### config.mk
export PLATFORM = ihp-sg13g2
export DESIGN_NAME = pipeline_hazard_ctrl
export DESIGN_NICKNAME = d
export VERILOG_FILES = /design/src/rtl/pipeline_pkg.sv /design/src/rtl/hilo_busy_counter.sv /design/src/rtl/pipeline_hazard_ctrl.sv
export SDC_FILE = /design/constraint.sdc
export NUM_CORES = 1
export LEC_CHECK = 0
export BUFFER_PORTS_ARGS = -buffer_cell sg13g2_buf_2
export CAP_MARGIN = 20
export CORE_AREA = 22 22 85 88
export CTS_BUF_LIST = sg13g2_buf_8
export CTS_CLUSTER_DIAMETER = 120
export CTS_CLUSTER_SIZE = 5
export DETAILED_ROUTE_END_ITERATION = 12
export DIE_AREA = 0 0 107 110
export PLACE_DENSITY = 0.65
export SLEW_MARGIN = 25
export SYNTH_ARGS = -nofsm -noshare
export SYNTH_HDL_FRONTEND = slang
export SYNTH_SLANG_ARGS = --single-unit
### constraint.sdc
create_clock -name Clk -period 2.2 [get_ports Clk]
set_input_delay 0.55 -clock Clk [delete_from_list [all_inputs] [get_ports Clk]]
set_output_delay 0.55 -clock Clk [all_outputs]
set_load 0.1 [all_outputs]
### src/rtl/pipeline_pkg.sv
// Shared definitions for the pipeline hazard controller.
//   - hz_state_e : hazard sequencer states (also the Hazard_State debug encoding)
//   - REG_ZERO   : the hard-wired zero register, never a hazard source
//   - opcode/funct constants plus decode_flags(), which derives the Decode_*
//     flags the hazard controller consumes from a raw instruction
package pipeline_pkg;

    typedef enum logic [1:0] {
        ST_RUN     = 2'd0,
        ST_STALL   = 2'd1,
        ST_MD_WAIT = 2'd2
    } hz_state_e;

    localparam logic [4:0] REG_ZERO = 5'd0;

    localparam logic [5:0] OP_RTYPE  = 6'h00;
    localparam logic [5:0] OP_BEQ    = 6'h04;
    localparam logic [5:0] OP_BNE    = 6'h05;
    localparam logic [5:0] OP_SW     = 6'h2B;

    localparam logic [5:0] FN_JR     = 6'h08;
    localparam logic [5:0] FN_MFHI   = 6'h10;
    localparam logic [5:0] FN_MFLO   = 6'h12;
    localparam logic [5:0] FN_MULT   = 6'h18;
    localparam logic [5:0] FN_MULTU  = 6'h19;
    localparam logic [5:0] FN_DIV    = 6'h1A;
    localparam logic [5:0] FN_DIVU   = 6'h1B;

    typedef struct packed {
        logic uses_rt;
        logic is_branch;
        logic is_muldiv;
        logic reads_hilo;
    } decode_flags_t;

    function automatic decode_flags_t decode_flags(input logic [5:0] op, input logic [5:0] funct);
        decode_flags_t f;
        logic rtype;
        rtype        = (op == OP_RTYPE);
        f.reads_hilo = rtype && (funct == FN_MFHI || funct == FN_MFLO);
        f.is_muldiv  = rtype && (funct == FN_MULT || funct == FN_MULTU ||
                                 funct == FN_DIV  || funct == FN_DIVU);
        f.is_branch  = (op == OP_BEQ) || (op == OP_BNE) || (rtype && funct == FN_JR);
        // jr and mfhi/mflo do not read Rt; every other R-type does, as do beq/bne/sw
        f.uses_rt    = (rtype && !(funct == FN_JR) && !f.reads_hilo) ||
                       (op == OP_BEQ) || (op == OP_BNE) || (op == OP_SW);
        return f;
    endfunction

endpackage

### src/rtl/hilo_busy_counter.sv
// HI/LO busy tracker: a 4-bit down-counter that marks the multiply/divide
// unit busy after a mult/div issues.
//   Clk, Rst_n : clock, async active-low reset
//   issue      : a mult/div leaves ID unstalled this cycle
//   busy       : HI/LO result not yet readable (count != 0)
module hilo_busy_counter #(
    parameter int MULDIV_LAT = 4
) (
    input  logic Clk,
    input  logic Rst_n,
    input  logic issue,
    output logic busy
);

    // The issue cycle itself is the first of the MULDIV_LAT busy cycles, so
    // the counter covers the remaining MULDIV_LAT-1. A back-to-back mfhi/mflo
    // therefore waits MULDIV_LAT-1 cycles, and the 2..15 range keeps the load
    // value nonzero and inside 4 bits.
    localparam logic [3:0] LOAD_VAL = 4'(MULDIV_LAT - 1);

    logic [3:0] md_cnt;

    always_ff @(posedge Clk or negedge Rst_n) begin
        if (!Rst_n) begin
            md_cnt <= '0;
        end else if (issue) begin
            md_cnt <= LOAD_VAL;
        end else if (md_cnt != 4'd0) begin
            md_cnt <= md_cnt - 4'd1;
        end
    end

    assign busy = (md_cnt != 4'd0);

endmodule

### src/rtl/pipeline_hazard_ctrl.sv
// Decode-stage hazard/stall sequencer for the 5-stage MIPS pipeline.
// Catches what forwarding cannot: load-use, branch operands not ready in ID,
// and HI/LO reads or new mult/div while the multiplier is still busy.
//   Inputs : IDEX_* / EXMEM_* producer info, Decode_* consumer info,
//            Branch_Taken from the ID branch comparator
//   Outputs: PCWrite, IFID_Write (0 = hold), IFID_Flush (taken branch),
//            IDEX_Bubble (insert NOP), Hazard_State (debug)
module pipeline_hazard_ctrl
    import pipeline_pkg::*;
#(
    parameter int MULDIV_LAT = 4,
    parameter int REG_W      = 5
) (
    input  logic             Clk,
    input  logic             Rst_n,
    input  logic             IDEX_MemRead,
    input  logic             IDEX_RegWrite,
    input  logic [REG_W-1:0] IDEX_RegDst,
    input  logic             EXMEM_MemRead,
    input  logic [REG_W-1:0] EXMEM_RegDst,
    input  logic [REG_W-1:0] Decode_RegisterRs,
    input  logic [REG_W-1:0] Decode_RegisterRt,
    input  logic             Decode_UsesRt,
    input  logic             Decode_IsBranch,
    input  logic             Branch_Taken,
    input  logic             Decode_IsMulDiv,
    input  logic             Decode_ReadsHiLo,
    output logic             PCWrite,
    output logic             IFID_Write,
    output logic             IFID_Flush,
    output logic             IDEX_Bubble,
    output logic [1:0]       Hazard_State
);

    localparam logic [REG_W-1:0] ZERO = REG_W'(REG_ZERO);

    hz_state_e  state;
    logic [1:0] stall_cnt;
    logic       md_busy;
    logic       stall;

    // Source-operand matches against the EX and MEM destinations.
    logic hit_ex, hit_mem;
    assign hit_ex  = (IDEX_RegDst != ZERO) &&
                     ((IDEX_RegDst == Decode_RegisterRs) ||
                      (Decode_UsesRt && IDEX_RegDst == Decode_RegisterRt));
    assign hit_mem = (EXMEM_RegDst != ZERO) &&
                     ((EXMEM_RegDst == Decode_RegisterRs) ||
                      (Decode_UsesRt && EXMEM_RegDst == Decode_RegisterRt));

    logic h_lu, h_br1, h_br2, h_brm, h_md, h_one;
    assign h_lu  = IDEX_MemRead && hit_ex;
    assign h_br1 = Decode_IsBranch && IDEX_RegWrite && !IDEX_MemRead && hit_ex;
    assign h_br2 = Decode_IsBranch && IDEX_MemRead && hit_ex;
    assign h_brm = Decode_IsBranch && EXMEM_MemRead && hit_mem;
    assign h_md  = (Decode_ReadsHiLo || Decode_IsMulDiv) && md_busy;
    // Single-cycle hazards: the producer advances one stage and the hazard clears.
    assign h_one = h_lu || h_br1 || h_brm;

    // Mealy stall; forced low while in reset so outputs snap to their idle values.
    always_comb begin
        stall = 1'b0;
        if (Rst_n) begin
            case (state)
                ST_RUN:     stall = h_br2 || h_one || h_md;
                ST_STALL:   stall = 1'b1;
                ST_MD_WAIT: stall = md_busy;
                default:    stall = 1'b0;
            endcase
        end
    end

    always_ff @(posedge Clk or negedge Rst_n) begin
        if (!Rst_n) begin
            state     <= ST_RUN;
            stall_cnt <= '0;
        end else begin
            case (state)
                ST_RUN: begin
                    if (h_br2) begin
                        // One stall now plus one more in STALL lets the load
                        // reach WB-forwarding range of the branch comparator.
                        state     <= ST_STALL;
                        stall_cnt <= 2'd1;
                    end else if (!h_one && h_md) begin
                        state <= ST_MD_WAIT;
                    end
                end
                ST_STALL: begin
                    if (stall_cnt <= 2'd1) begin
                        state     <= ST_RUN;
                        stall_cnt <= '0;
                    end else begin
                        stall_cnt <= stall_cnt - 2'd1;
                    end
                end
                ST_MD_WAIT: begin
                    if (!md_busy) state <= ST_RUN;
                end
                default: state <= ST_RUN;
            endcase
        end
    end

    // Reload only when the mult/div actually moves to EX; a stalled one
    // (including one held by H_MD) leaves the running count alone.
    hilo_busy_counter #(
        .MULDIV_LAT(MULDIV_LAT)
    ) u_hilo_busy (
        .Clk   (Clk),
        .Rst_n (Rst_n),
        .issue (Decode_IsMulDiv && !stall),
        .busy  (md_busy)
    );

    assign PCWrite      = !stall;
    assign IFID_Write   = !stall;
    assign IDEX_Bubble  = stall;
    // A taken branch seen during a stall is dropped; it resolves again on release.
    assign IFID_Flush   = Rst_n && Branch_Taken && !stall;
    assign Hazard_State = state;

endmodule
==> results of run 1 <==
-- cell type report --
class	count	area [sq um]
Fill cell	268	2330
Multi-Input combinational cell	78	876
Sequential cell	8	392
Timing Repair Buffer	37	347
Clock buffer	3	70.8
Inverter	4	21.8
-- routing by layer --
metal / GRT usage [%] / vias to the layer above / wire length [um]
Metal5: 0 / - / 0
Metal4: 0 / 0 / 62
Metal3: 7.52 / 11 / 1780
Metal2: 8.50 / 351 / 1400
Metal1: - / 404 / -
-- sequential cells by signal, summed over array words and instances (netlist names) --
signal,flops
u_hilo_busy.md_cnt,4
stall_cnt,2
Hazard_State,2
-- critical path: stages --
cell	delay, ns
buf_2	0.08
xor2_1	0.11
nor4_2	0.15
a22oi_1	0.11
nor2_1	0.08
a21o_2	0.16
a21oi_2	0.08
buf_2	0.20
-- stage by stage --
| stage | setup WS, ns | total power [W] | instance area [sq um] | cells |
|---|---|---|---|---|
| final | 0.122 | 0.000630 | 1710 | 130 |
| after global routing | 0.0397 | 0.000662 | 1710 | 130 |
| after CTS | 0.116 | 0.000633 | 1710 | 130 |
| after detailed placement | 0.115 | 0.000494 | 1640 | 127 |
| after global placement | 0.104 | 0.000494 | 1640 | 127 |
| after floorplan | -0.00295 | 0.000432 | 1320 | 92 |
-- layout by cell type (no fill, tap or decap), drive strengths merged --
master and count:
a21o 3, a21oi 11, a221oi 1, a22oi 1, and2 2, buf 40
dfrbpq 8, inv 4, nand2 3, nand2b 2, nand3 5, nor2 6
nor2b 4, nor3 6, nor4 4, o21ai 7, or3 1, or4 2
xnor2 4, xor2 16
-- cells by family after synthesis --
| logic type | after synthesis |
|---|---|
| compound gates | 23 |
| xor+xnor | 20 |
| buf+inv | 6 |
| flops | 8 |
| simple gates | 35 |
-- where the power goes --
group          internal (W)  switching (W)
sequential         0.000229      0.0000209
combinational     0.0000858       0.000157
clock              0.000100      0.0000375
total              0.000415       0.000215
-- how the worst min path moves through the flow --
stage	end	slack, ns	cells past startpoint
after floorplan	stall_cnt[1]$_DFFE_PN0P_	0.27	2
after global placement	stall_cnt[1]$_DFFE_PN0P_	0.28	2
after detailed placement	stall_cnt[1]$_DFFE_PN0P_	0.30	2
after CTS	stall_cnt[1]$_DFFE_PN0P_	0.31	2
after global routing	stall_cnt[1]$_DFFE_PN0P_	0.32	2
final	stall_cnt[1]$_DFFE_PN0P_	0.30	2
==> flow_metrics.py, run 1 <==
metrics = {
    "cts": {
        "cts_sinks": 8,
        "clockRootBuffer": "buf_8",
        "htree_levels": 1,
        "cts-hold-fix-buffers": 0,
        "cts_buffers": 3,
        "ctsLongestPathBuffers": 2,
        "clkTransAtPathRegs_ns": 0.02,
        "cts_tree": "done",
        "post-cts-setup-buffers": 0,
        "clock_latency_ns": 0.12,
        "cts_resized": 0,
    },
    "run": {
        "max_cap_viol_count": 0,
    },
    "global_routing": {
        "antenna_found_initial": 0,
        "grt-ovfl-total": 0,
        "grt_pass1_wl_mm": 4.95,
        "grt_pass1_vias": 859,
        "grt_max_degree": 9,
        "grt_usage_pct": 3.99,
    },
    "die": {
        "initial_core_util_pct": 32.1,
        "chipWidth_um": 107,
        "tap_cells": 0,
        "pin_count": 36,
        "die-area_sq_mm": 0.0118,
        "die_y_um": 110,
        "core-area_sq_mm": 0.00404,
        "rows": 17,
    },
    "sta": {
        "worst_slew_pin_slew_ns": 0.227,
        "rsz0062_at_grt": "no",
        "maxSlewViolCount": 0,
        "finalClockSkew_ns": 0.000502,
        "fin_crit_ns": 2.08,
        "slew_headroom_pct": 91.0,
        "drv_fanout": 0,
        "setup_violations": 0,
        "max_freq_ghz": 0.481,
        "finalHoldViolCount": 0,
        "fin_tns_setup_ns": 0,
        "finalCritPeriodShare_pct": 94.5,
        "whs_ns": 0.300,
    },
    "cells_and_area": {
        "area_growth_pct": 31.8,
        "utilization_pct": 42.3,
        "fin_nets": 162,
        "drive_gt1_share_pct": 33.8,
        "diodes": 0,
    },
    "min_path": {
        "hp-start": "stall_cnt[1]$_DFFE_PN0P_",
        "hold_path_class": "reg2reg",
    },
    "synth": {
        "synthTopCellsByCount": "16 x xor2_1, 10 x a21oi_1, 8 x dfrbpq_1",
        "synthMostInstantiatedCell": "xor2_1",
        "synth_cell_types": 25,
        "netlist_instances": 92,
        "synth_comb_area_leader": "simple AND/OR/NAND/NOR gates",
        "synth-main-ff-cell": "dfrbpq_1",
        "synth_area_per_cell_sq_um": 14.1,
        "synth_compound_area_share_pct": 18.1,
        "synth_seq_cells": 8,
        "yosysSeqAreaShare_pct": 30.3,
        "synth-xor-area-share_pct": 22.4,
        "synth_top_cell_by_area": "dfrbpq_1",
        "synth_nets": 122,
        "synth_area_leaders": "dfrbpq_1 30%, xor2_1 18%, a21oi_1 7.0%, o21ai_1 4.9%, xnor2_1 4.5%",
        "yosysTopAreaCellShare_pct": 30.3,
        "synth.cell_area_sq_mm": 0.00130,
        "synth-simple-area-share_pct": 26.3,
        "synth_warnings": 1,
        "muxShareOfSynthArea_pct": 0,
    },
    "worst_setup_path": {
        "reg2reg_slack_ns": 1.17,
        "cp_max_fo": 6,
        "critPathKind": "in2out",
        "worstPathArrival_ns": 1.53,
        "worstSetupStartpoint": "IDEX_RegDst[0]",
        "reg2reg_to": "u_hilo_busy.md_cnt[0]$_DFFE_PN0P_",
        "cp-start-kind": "input port",
        "endpoint": "IFID_Write",
        "worst_setup_path_end_kind": "primary output",
        "rr_startpoint": "u_hilo_busy.md_cnt[0]$_DFFE_PN0P_",
        "worstPathRequired_ns": 1.65,
        "rr_worst_depth": 6,
    },
    "detailed_routing": {
        "vias_per_cell": 5.89,
        "drt-initial-drc-count": 60,
        "via_count": 766,
        "wirelength_mm": 3.25,
        "wl_per_cell_um": 25.0,
        "route.detailed.drc": 0,
        "antenna_left": 0,
        "first_pass_iters": 4,
    },
    "pwr": {
        "pwr_density_cell_mw_per_mm2": 369,
        "leakagePower_nw": 153,
        "max-vdd-ir-drop_mv": 1.12,
    },
    "placement": {
        "place_hpwl_mm": 2.82,
        "io_buffers": 35,
        "place_congestion": 0.600,
    },
    "outcome": {
        "status": "completed",
    },
}
Note: power is estimated with default switching activity, not from simulation.
==> inputs of run 2 (changes only) <==
- GPL_TIMING_DRIVEN: default -> 0
==> flow_metrics.py, run 2 (synthesis gave the netlist of run 1 again) <==
metrics = {
    "outcome": {
        "status": "completed",
    },
    "pwr": {
        "total_power_w": 0.000640,
        "max-vdd-ir-drop_mv": 2.25,
        "power.switching_w": 0.000218,
        "clkPwrFrac_pct": 21.7,
        "power_frac_seq_pct": 39.1,
        "combPwrFrac_pct": 39.2,
        "p_int_w": 0.000422,
        "p_sw_share_pct": 34.0,
        "pwr_density_cell_mw_per_mm2": 365,
        "leakagePower_nw": 151,
    },
    "worst_setup_path": {
        "worst_setup_path_end_kind": "primary output",
        "worstPathArrival_ns": 1.56,
        "worstPathRequired_ns": 1.65,
        "critical_path.cell_chain": "buf_2, xor2_1, nor4_2, a22oi_1, nor2_1, a21o_2, a21oi_2, buf_8, buf_4",
        "cpPeakStageDelay_ns": 0.16,
        "crit_family": "compound AO/OA/AOI/OAI gates",
        "critPathBufInv": 3,
        "cp-start-kind": "input port",
        "critPathKind": "in2out",
        "cp_max_fo": 6,
        "slowest_stage": "a21o_2",
    },
    "cells_and_area": {
        "drive_gt1_share_pct": 35.3,
        "area_growth_pct": 35.4,
        "regMostFlops": "u_hilo_busy.md_cnt",
        "utilization_pct": 43.4,
        "final_common_cell": "buf_2",
        "num-fill-cells": 263,
        "largest_register_ffs": 4,
        "diodes": 0,
        "most-common-layout-cells": "34 x buf_2, 16 x xor2_1, 8 x dfrbpq_1, 8 x a21oi_1, 7 x o21ai_1",
        "fin_nets": 165,
        "regArea_sq_um": 392,
        "multi_input_area_sq_um": 887,
    },
    "detailed_routing": {
        "route.detailed.drc": 0,
        "antenna_left": 0,
        "first_pass_iters": 4,
        "wl_per_cell_um": 24.9,
        "drt-initial-drc-count": 57,
        "vias_per_cell": 5.66,
        "wirelength_mm": 3.32,
        "via_count": 753,
    },
    "run": {
        "max_cap_viol_count": 0,
    },
    "cts": {
        "clock_latency_ns": 0.12,
        "cts_sinks": 8,
        "clockRootBuffer": "buf_8",
        "cts_buffers": 3,
        "ctsLongestPathBuffers": 2,
        "clkTransAtPathRegs_ns": 0.02,
        "cts_tree": "done",
        "htree_levels": 1,
    },
    "global_routing": {
        "grt-ovfl-total": 0,
        "grt_max_degree": 9,
        "grt_pass1_wl_mm": 4.92,
        "antenna_found_initial": 0,
        "grt_usage_pct": 3.93,
        "grt_pass1_vias": 774,
    },
    "die": {
        "initial_core_util_pct": 32.1,
        "core-area_sq_mm": 0.00404,
        "chipWidth_um": 107,
        "rows": 17,
        "pin_count": 36,
        "tap_cells": 0,
        "die-area_sq_mm": 0.0118,
        "die_y_um": 110,
    },
    "sta": {
        "setup_violations": 0,
        "fin_tns_setup_ns": 0,
        "slew_headroom_pct": 91.3,
        "finalCritPeriodShare_pct": 96.1,
        "max_freq_ghz": 0.473,
        "maxSlewViolCount": 0,
        "whs_ns": 0.296,
        "rsz0062_at_grt": "no",
        "drv_fanout": 0,
        "fin_crit_ns": 2.11,
        "finalClockSkew_ns": 0.00166,
        "finalHoldViolCount": 0,
        "worst_slew_pin_slew_ns": 0.219,
    },
    "placement": {
        "io_buffers": 35,
        "place_hpwl_mm": 2.86,
        "place_congestion": 0.596,
    },
    "min_path": {
        "hold_path_class": "reg2reg",
    },
}
run 2: cell count changes in the layout (fill, tap and decap cells not counted):
cell and delta:
buf_4 +2, buf_1 +1, nor4_1 -1, nor4_2 +1
run 2: power groups by stage:
stage | logic, W | registers [W] | clock network (W)
final | 0.000251 | 0.000250 | 0.000139
after global routing | 0.000271 | 0.000255 | 0.000147
after CTS | 0.000246 | 0.000251 | 0.000142
after detailed placement | 0.000245 | 0.000252 | 0
after global placement | 0.000240 | 0.000251 | 0
after floorplan | 0.000164 | 0.000267 | 0
run 2: worst paths after layout:
check | from | end | slack (ns) | cells after the start
max | IDEX_RegDst[0] | PCWrite | 0.09 | 9
min reg2reg | stall_cnt[1]$_DFFE_PN0P_ | stall_cnt[1]$_DFFE_PN0P_ | 0.30 | 2
min | stall_cnt[1]$_DFFE_PN0P_ | stall_cnt[1]$_DFFE_PN0P_ | 0.30 | 2
max reg2reg | u_hilo_busy.md_cnt[0]$_DFFE_PN0P_ | u_hilo_busy.md_cnt[0]$_DFFE_PN0P_ | 1.18 | 6
max in group asynchronous | Rst_n | u_hilo_busy.md_cnt[2]$_DFFE_PN0P_ | 1.37 | 2
min in group asynchronous | Rst_n | Hazard_State[0]$_DFFE_PN0P_ | 0.74 | 2
run 2: repair_timing:
action	4_1_cts	5_1_grt
setup buffers	0	0
endpoints found under the hold margin	0	0
resized for setup	0	3
setup endpoints to repair	0	3
hold buffers	0	0
run 2: per-layer routing:
metal | vias up | GRT usage (%) | wire length (um)
Metal1 | 413 | - | -
Metal2 | 330 | 8.74 | 1550
Metal3 | 10 | 7.10 | 1750
Metal4 | 0 | 0 | 26
Metal5 | - | 0 | 0
run 2: worst register-to-register path: stages (launching register included):
cell and delay [ns]:
dfrbpq_1 0.21, nor3_1 0.18, and2_1 0.19, o21ai_1 0.09, a21oi_2 0.12, nor2_1 0.06
o21ai_1 0.04
run 2: layout make-up:
| type | count | area share, % |
|---|---|---|
| Timing Repair Buffer | 38 | 20.0 |
| Inverter | 4 | 1.24 |
| Sequential cell | 8 | 22.3 |
| Buffer | 2 | 1.86 |
| Multi-Input combinational cell | 78 | 50.6 |
| Clock buffer | 3 | 4.03 |
run 2: through the flow:
stage          setup slack [ns]  instance area (sq um)  std cells
2_1_floorplan          -0.00295                   1320         92
3_3_place_gp             0.0311                   1640        127
3_5_place_dp             0.0138                   1660        130
4_1_cts                  0.0179                   1730        133
5_1_grt                 0.00452                   1750        133
6_report                 0.0855                   1750        133
==> inputs of run 3 (changes only) <==
- ABC_AREA: default -> 1
- PLACE_DENSITY: 0.65 -> 0.66
==> flow_metrics.py, run 3 <==
metrics = {
    "outcome": {
        "status": "completed",
    },
    "cts": {
        "cts-hold-fix-buffers": 0,
        "clkTransAtPathRegs_ns": 0.02,
        "clockRootBuffer": "buf_8",
        "cts_buffers": 3,
        "post-cts-setup-buffers": 0,
        "cts_sinks": 8,
        "htree_levels": 1,
        "cts_tree": "done",
        "cts_resized": 0,
        "ctsLongestPathBuffers": 2,
        "clock_latency_ns": 0.12,
    },
    "sta": {
        "worst_slew_pin_slew_ns": 0.224,
        "fin_tns_setup_ns": 0,
        "layout_setup_ws_ns": 0.106,
        "maxSlewViolCount": 0,
        "rsz0062_at_grt": "yes",
        "finalHoldViolCount": 0,
        "finalCritPeriodShare_pct": 95.2,
        "finalClockSkew_ns": 0.00168,
        "slew_headroom_pct": 91.1,
        "fin_crit_ns": 2.09,
        "max_freq_ghz": 0.477,
        "drv_fanout": 0,
        "setup_violations": 0,
    },
    "pwr": {
        "total_power_w": 0.000733,
        "pwr_density_cell_mw_per_mm2": 419,
        "leakagePower_nw": 150,
        "power.switching_w": 0.000274,
        "max-vdd-ir-drop_mv": 1.23,
        "p_int_w": 0.000459,
        "clkPwrFrac_pct": 18.9,
        "combPwrFrac_pct": 44.5,
        "power_frac_seq_pct": 36.6,
        "p_sw_share_pct": 37.3,
    },
    "worst_setup_path": {
        "cpPeakStageDelay_ns": 0.12,
        "endpoint": "PCWrite",
        "crit_top_cell": "nand2_1",
        "worst_setup_path_end_kind": "primary output",
        "critical_path.cell_chain": "buf_2, xnor2_1, nand2_1, nor2_1, nand2_1, nand2_1, nand3_1, nand3_1, nand2_1, nand2_2, nand2_2, buf_2, buf_8",
        "rr_startpoint": "u_hilo_busy.md_cnt[1]$_DFFE_PN0P_",
        "rr_worst_depth": 11,
        "critPathBufInv": 3,
        "cp-start-kind": "input port",
        "reg2reg_slack_ns": 1.12,
        "cp_max_fo": 6,
        "reg2reg_to": "u_hilo_busy.md_cnt[1]$_DFFE_PN0P_",
        "worstSetupStartpoint": "IDEX_RegDst[0]",
        "slowest_stage": "buf_2",
        "critPathKind": "in2out",
        "crit_family": "simple AND/OR/NAND/NOR gates",
        "worstPathRequired_ns": 1.65,
        "crit_cells": 13,
        "worstPathArrival_ns": 1.54,
    },
    "global_routing": {
        "grtUsagemetal4_pct": 0.163,
        "antenna_found_initial": 0,
        "grt_usage_pct": 3.96,
        "busiest_layer": "Metal2",
        "grt-ovfl-total": 0,
        "grt_pass1_wl_mm": 5.00,
        "grt_max_degree": 9,
        "gr-usage-metal2_pct": 9.80,
        "grt_pass1_vias": 801,
        "grtUsagemetal3_pct": 6.27,
    },
    "cells_and_area": {
        "final_common_cell": "buf_2",
        "diodes": 0,
        "multi_input_area_sq_um": 876,
        "most-common-layout-cells": "33 x buf_2, 16 x nand2_1, 14 x nor2_1",
        "drive_gt1_share_pct": 34.0,
        "utilization_pct": 43.3,
        "fin_nets": 176,
        "regArea_sq_um": 392,
        "area_growth_pct": 32.1,
        "fin_area_sq_mm": 0.00175,
        "regMostFlops": "u_hilo_busy.md_cnt",
        "largest_register_ffs": 4,
        "num-fill-cells": 269,
    },
    "placement": {
        "place_congestion": 0.574,
        "io_buffers": 35,
        "pre_cts_ws_ns": 0.0208,
        "place_hpwl_mm": 2.85,
        "post_dp_cell_area_sq_mm": 0.00165,
    },
    "synth": {
        "synth_seq_cells": 8,
        "synthMostInstantiatedCell": "nand2_1",
        "synth_area_per_cell_sq_um": 12.6,
        "synth_top_cell_by_area": "dfrbpq_1",
        "synthTopCellsByCount": "16 x nand2_1, 14 x nor2_1, 11 x xor2_1",
        "synth.cell_area_sq_mm": 0.00132,
        "synth_area_leaders": "dfrbpq_1 30%, xor2_1 12%, nand2_1 8.8%, nor2_1 7.7%, xnor2_1 7.7%",
        "synth_warnings": 1,
        "netlist_instances": 105,
        "yosysSeqAreaShare_pct": 29.6,
        "synth_cell_types": 22,
        "yosysTopAreaCellShare_pct": 29.6,
        "synth_nets": 135,
        "synth-main-ff-cell": "dfrbpq_1",
    },
    "die": {
        "initial_core_util_pct": 32.8,
        "die-area_sq_mm": 0.0118,
        "rows": 17,
        "die_y_um": 110,
        "chipWidth_um": 107,
        "core-area_sq_mm": 0.00404,
        "pin_count": 36,
        "tap_cells": 0,
    },
    "detailed_routing": {
        "wl_per_cell_um": 22.3,
        "via_count": 743,
        "vias_per_cell": 5.16,
        "drt-initial-drc-count": 62,
        "first_pass_iters": 4,
        "antenna_left": 0,
        "route.detailed.drc": 0,
        "wirelength_mm": 3.21,
    },
    "min_path": {
        "hold_path_class": "reg2reg",
        "hp-start": "u_hilo_busy.md_cnt[3]$_DFFE_PN0P_",
    },
    "run": {
        "max_cap_viol_count": 0,
    },
}
run 3: changes by cell type in the layout (fill, tap and decap cells not counted), sizes merged, moves of 5 or more:
cell / before / now
xor2: 16 / 11
inv: 4 / 9
nor2: 6 / 15
nand2: 3 / 20
run 3: worst min path at each step:
stage / end / slack (ns) / cells after the start
3_3_place_gp: u_hilo_busy.md_cnt[3]$_DFFE_PN0P_ / 0.29 / 2
4_1_cts: u_hilo_busy.md_cnt[3]$_DFFE_PN0P_ / 0.30 / 2
5_1_grt: u_hilo_busy.md_cnt[3]$_DFFE_PN0P_ / 0.32 / 2
3_5_place_dp: u_hilo_busy.md_cnt[3]$_DFFE_PN0P_ / 0.29 / 2
2_1_floorplan: u_hilo_busy.md_cnt[3]$_DFFE_PN0P_ / 0.27 / 2
6_report: u_hilo_busy.md_cnt[3]$_DFFE_PN0P_ / 0.30 / 2
run 3: through the flow:
step,hold WS (ns),instances
3_3_place_gp,0.290,140
2_1_floorplan,0.275,105
3_5_place_dp,0.289,141
5_1_grt,0.323,144
6_report,0.296,144
4_1_cts,0.297,144
run 3: logic make-up after synthesis:
| kind of cell | synth area share (%) |
|---|---|
| XOR/XNOR | 19.7 |
| buffers and inverters | 4.25 |
| multiplexers | 1.37 |
| AO/OA/AOI/OAI | 10.7 |
| flip-flops | 29.6 |
| AND/OR/NAND/NOR | 34.4 |
run 3: worst reg2reg max path, stage by stage (launching register included):
cell and delay, ns:
dfrbpq_1 0.20, nor3_2 0.11, inv_1 0.06, nor2_2 0.07
inv_1 0.04, o21ai_1 0.06, nand3_1 0.10, nand2_1 0.06
nand2_2 0.06, nand2_2 0.07, nand2_2 0.09, nand2_2 0.03
run 3: power groups by stage:
stage          clock [W]  sequential (W)  combinational, W
6_report        0.000138        0.000268          0.000327
5_1_grt         0.000144        0.000273          0.000351
4_1_cts         0.000141        0.000269          0.000311
3_5_place_dp           0        0.000270          0.000311
3_3_place_gp           0        0.000268          0.000305
2_1_floorplan          0        0.000297          0.000206
run 3: area by class of cell:
cell class	instances	area share [%]
clock buffers	3	4.05
plain buffers	1	0.519
flip-flops and latches	8	22.4
inverters	9	2.90
multi-input cells	87	50.1
repair buffers	36	20.0
run 3: layer usage:
layer   routed length [um]  part of all wire [%]
Metal5                   0                     0
Metal4                  32                   1.0
Metal3                1540                    48
Metal2                1630                    51
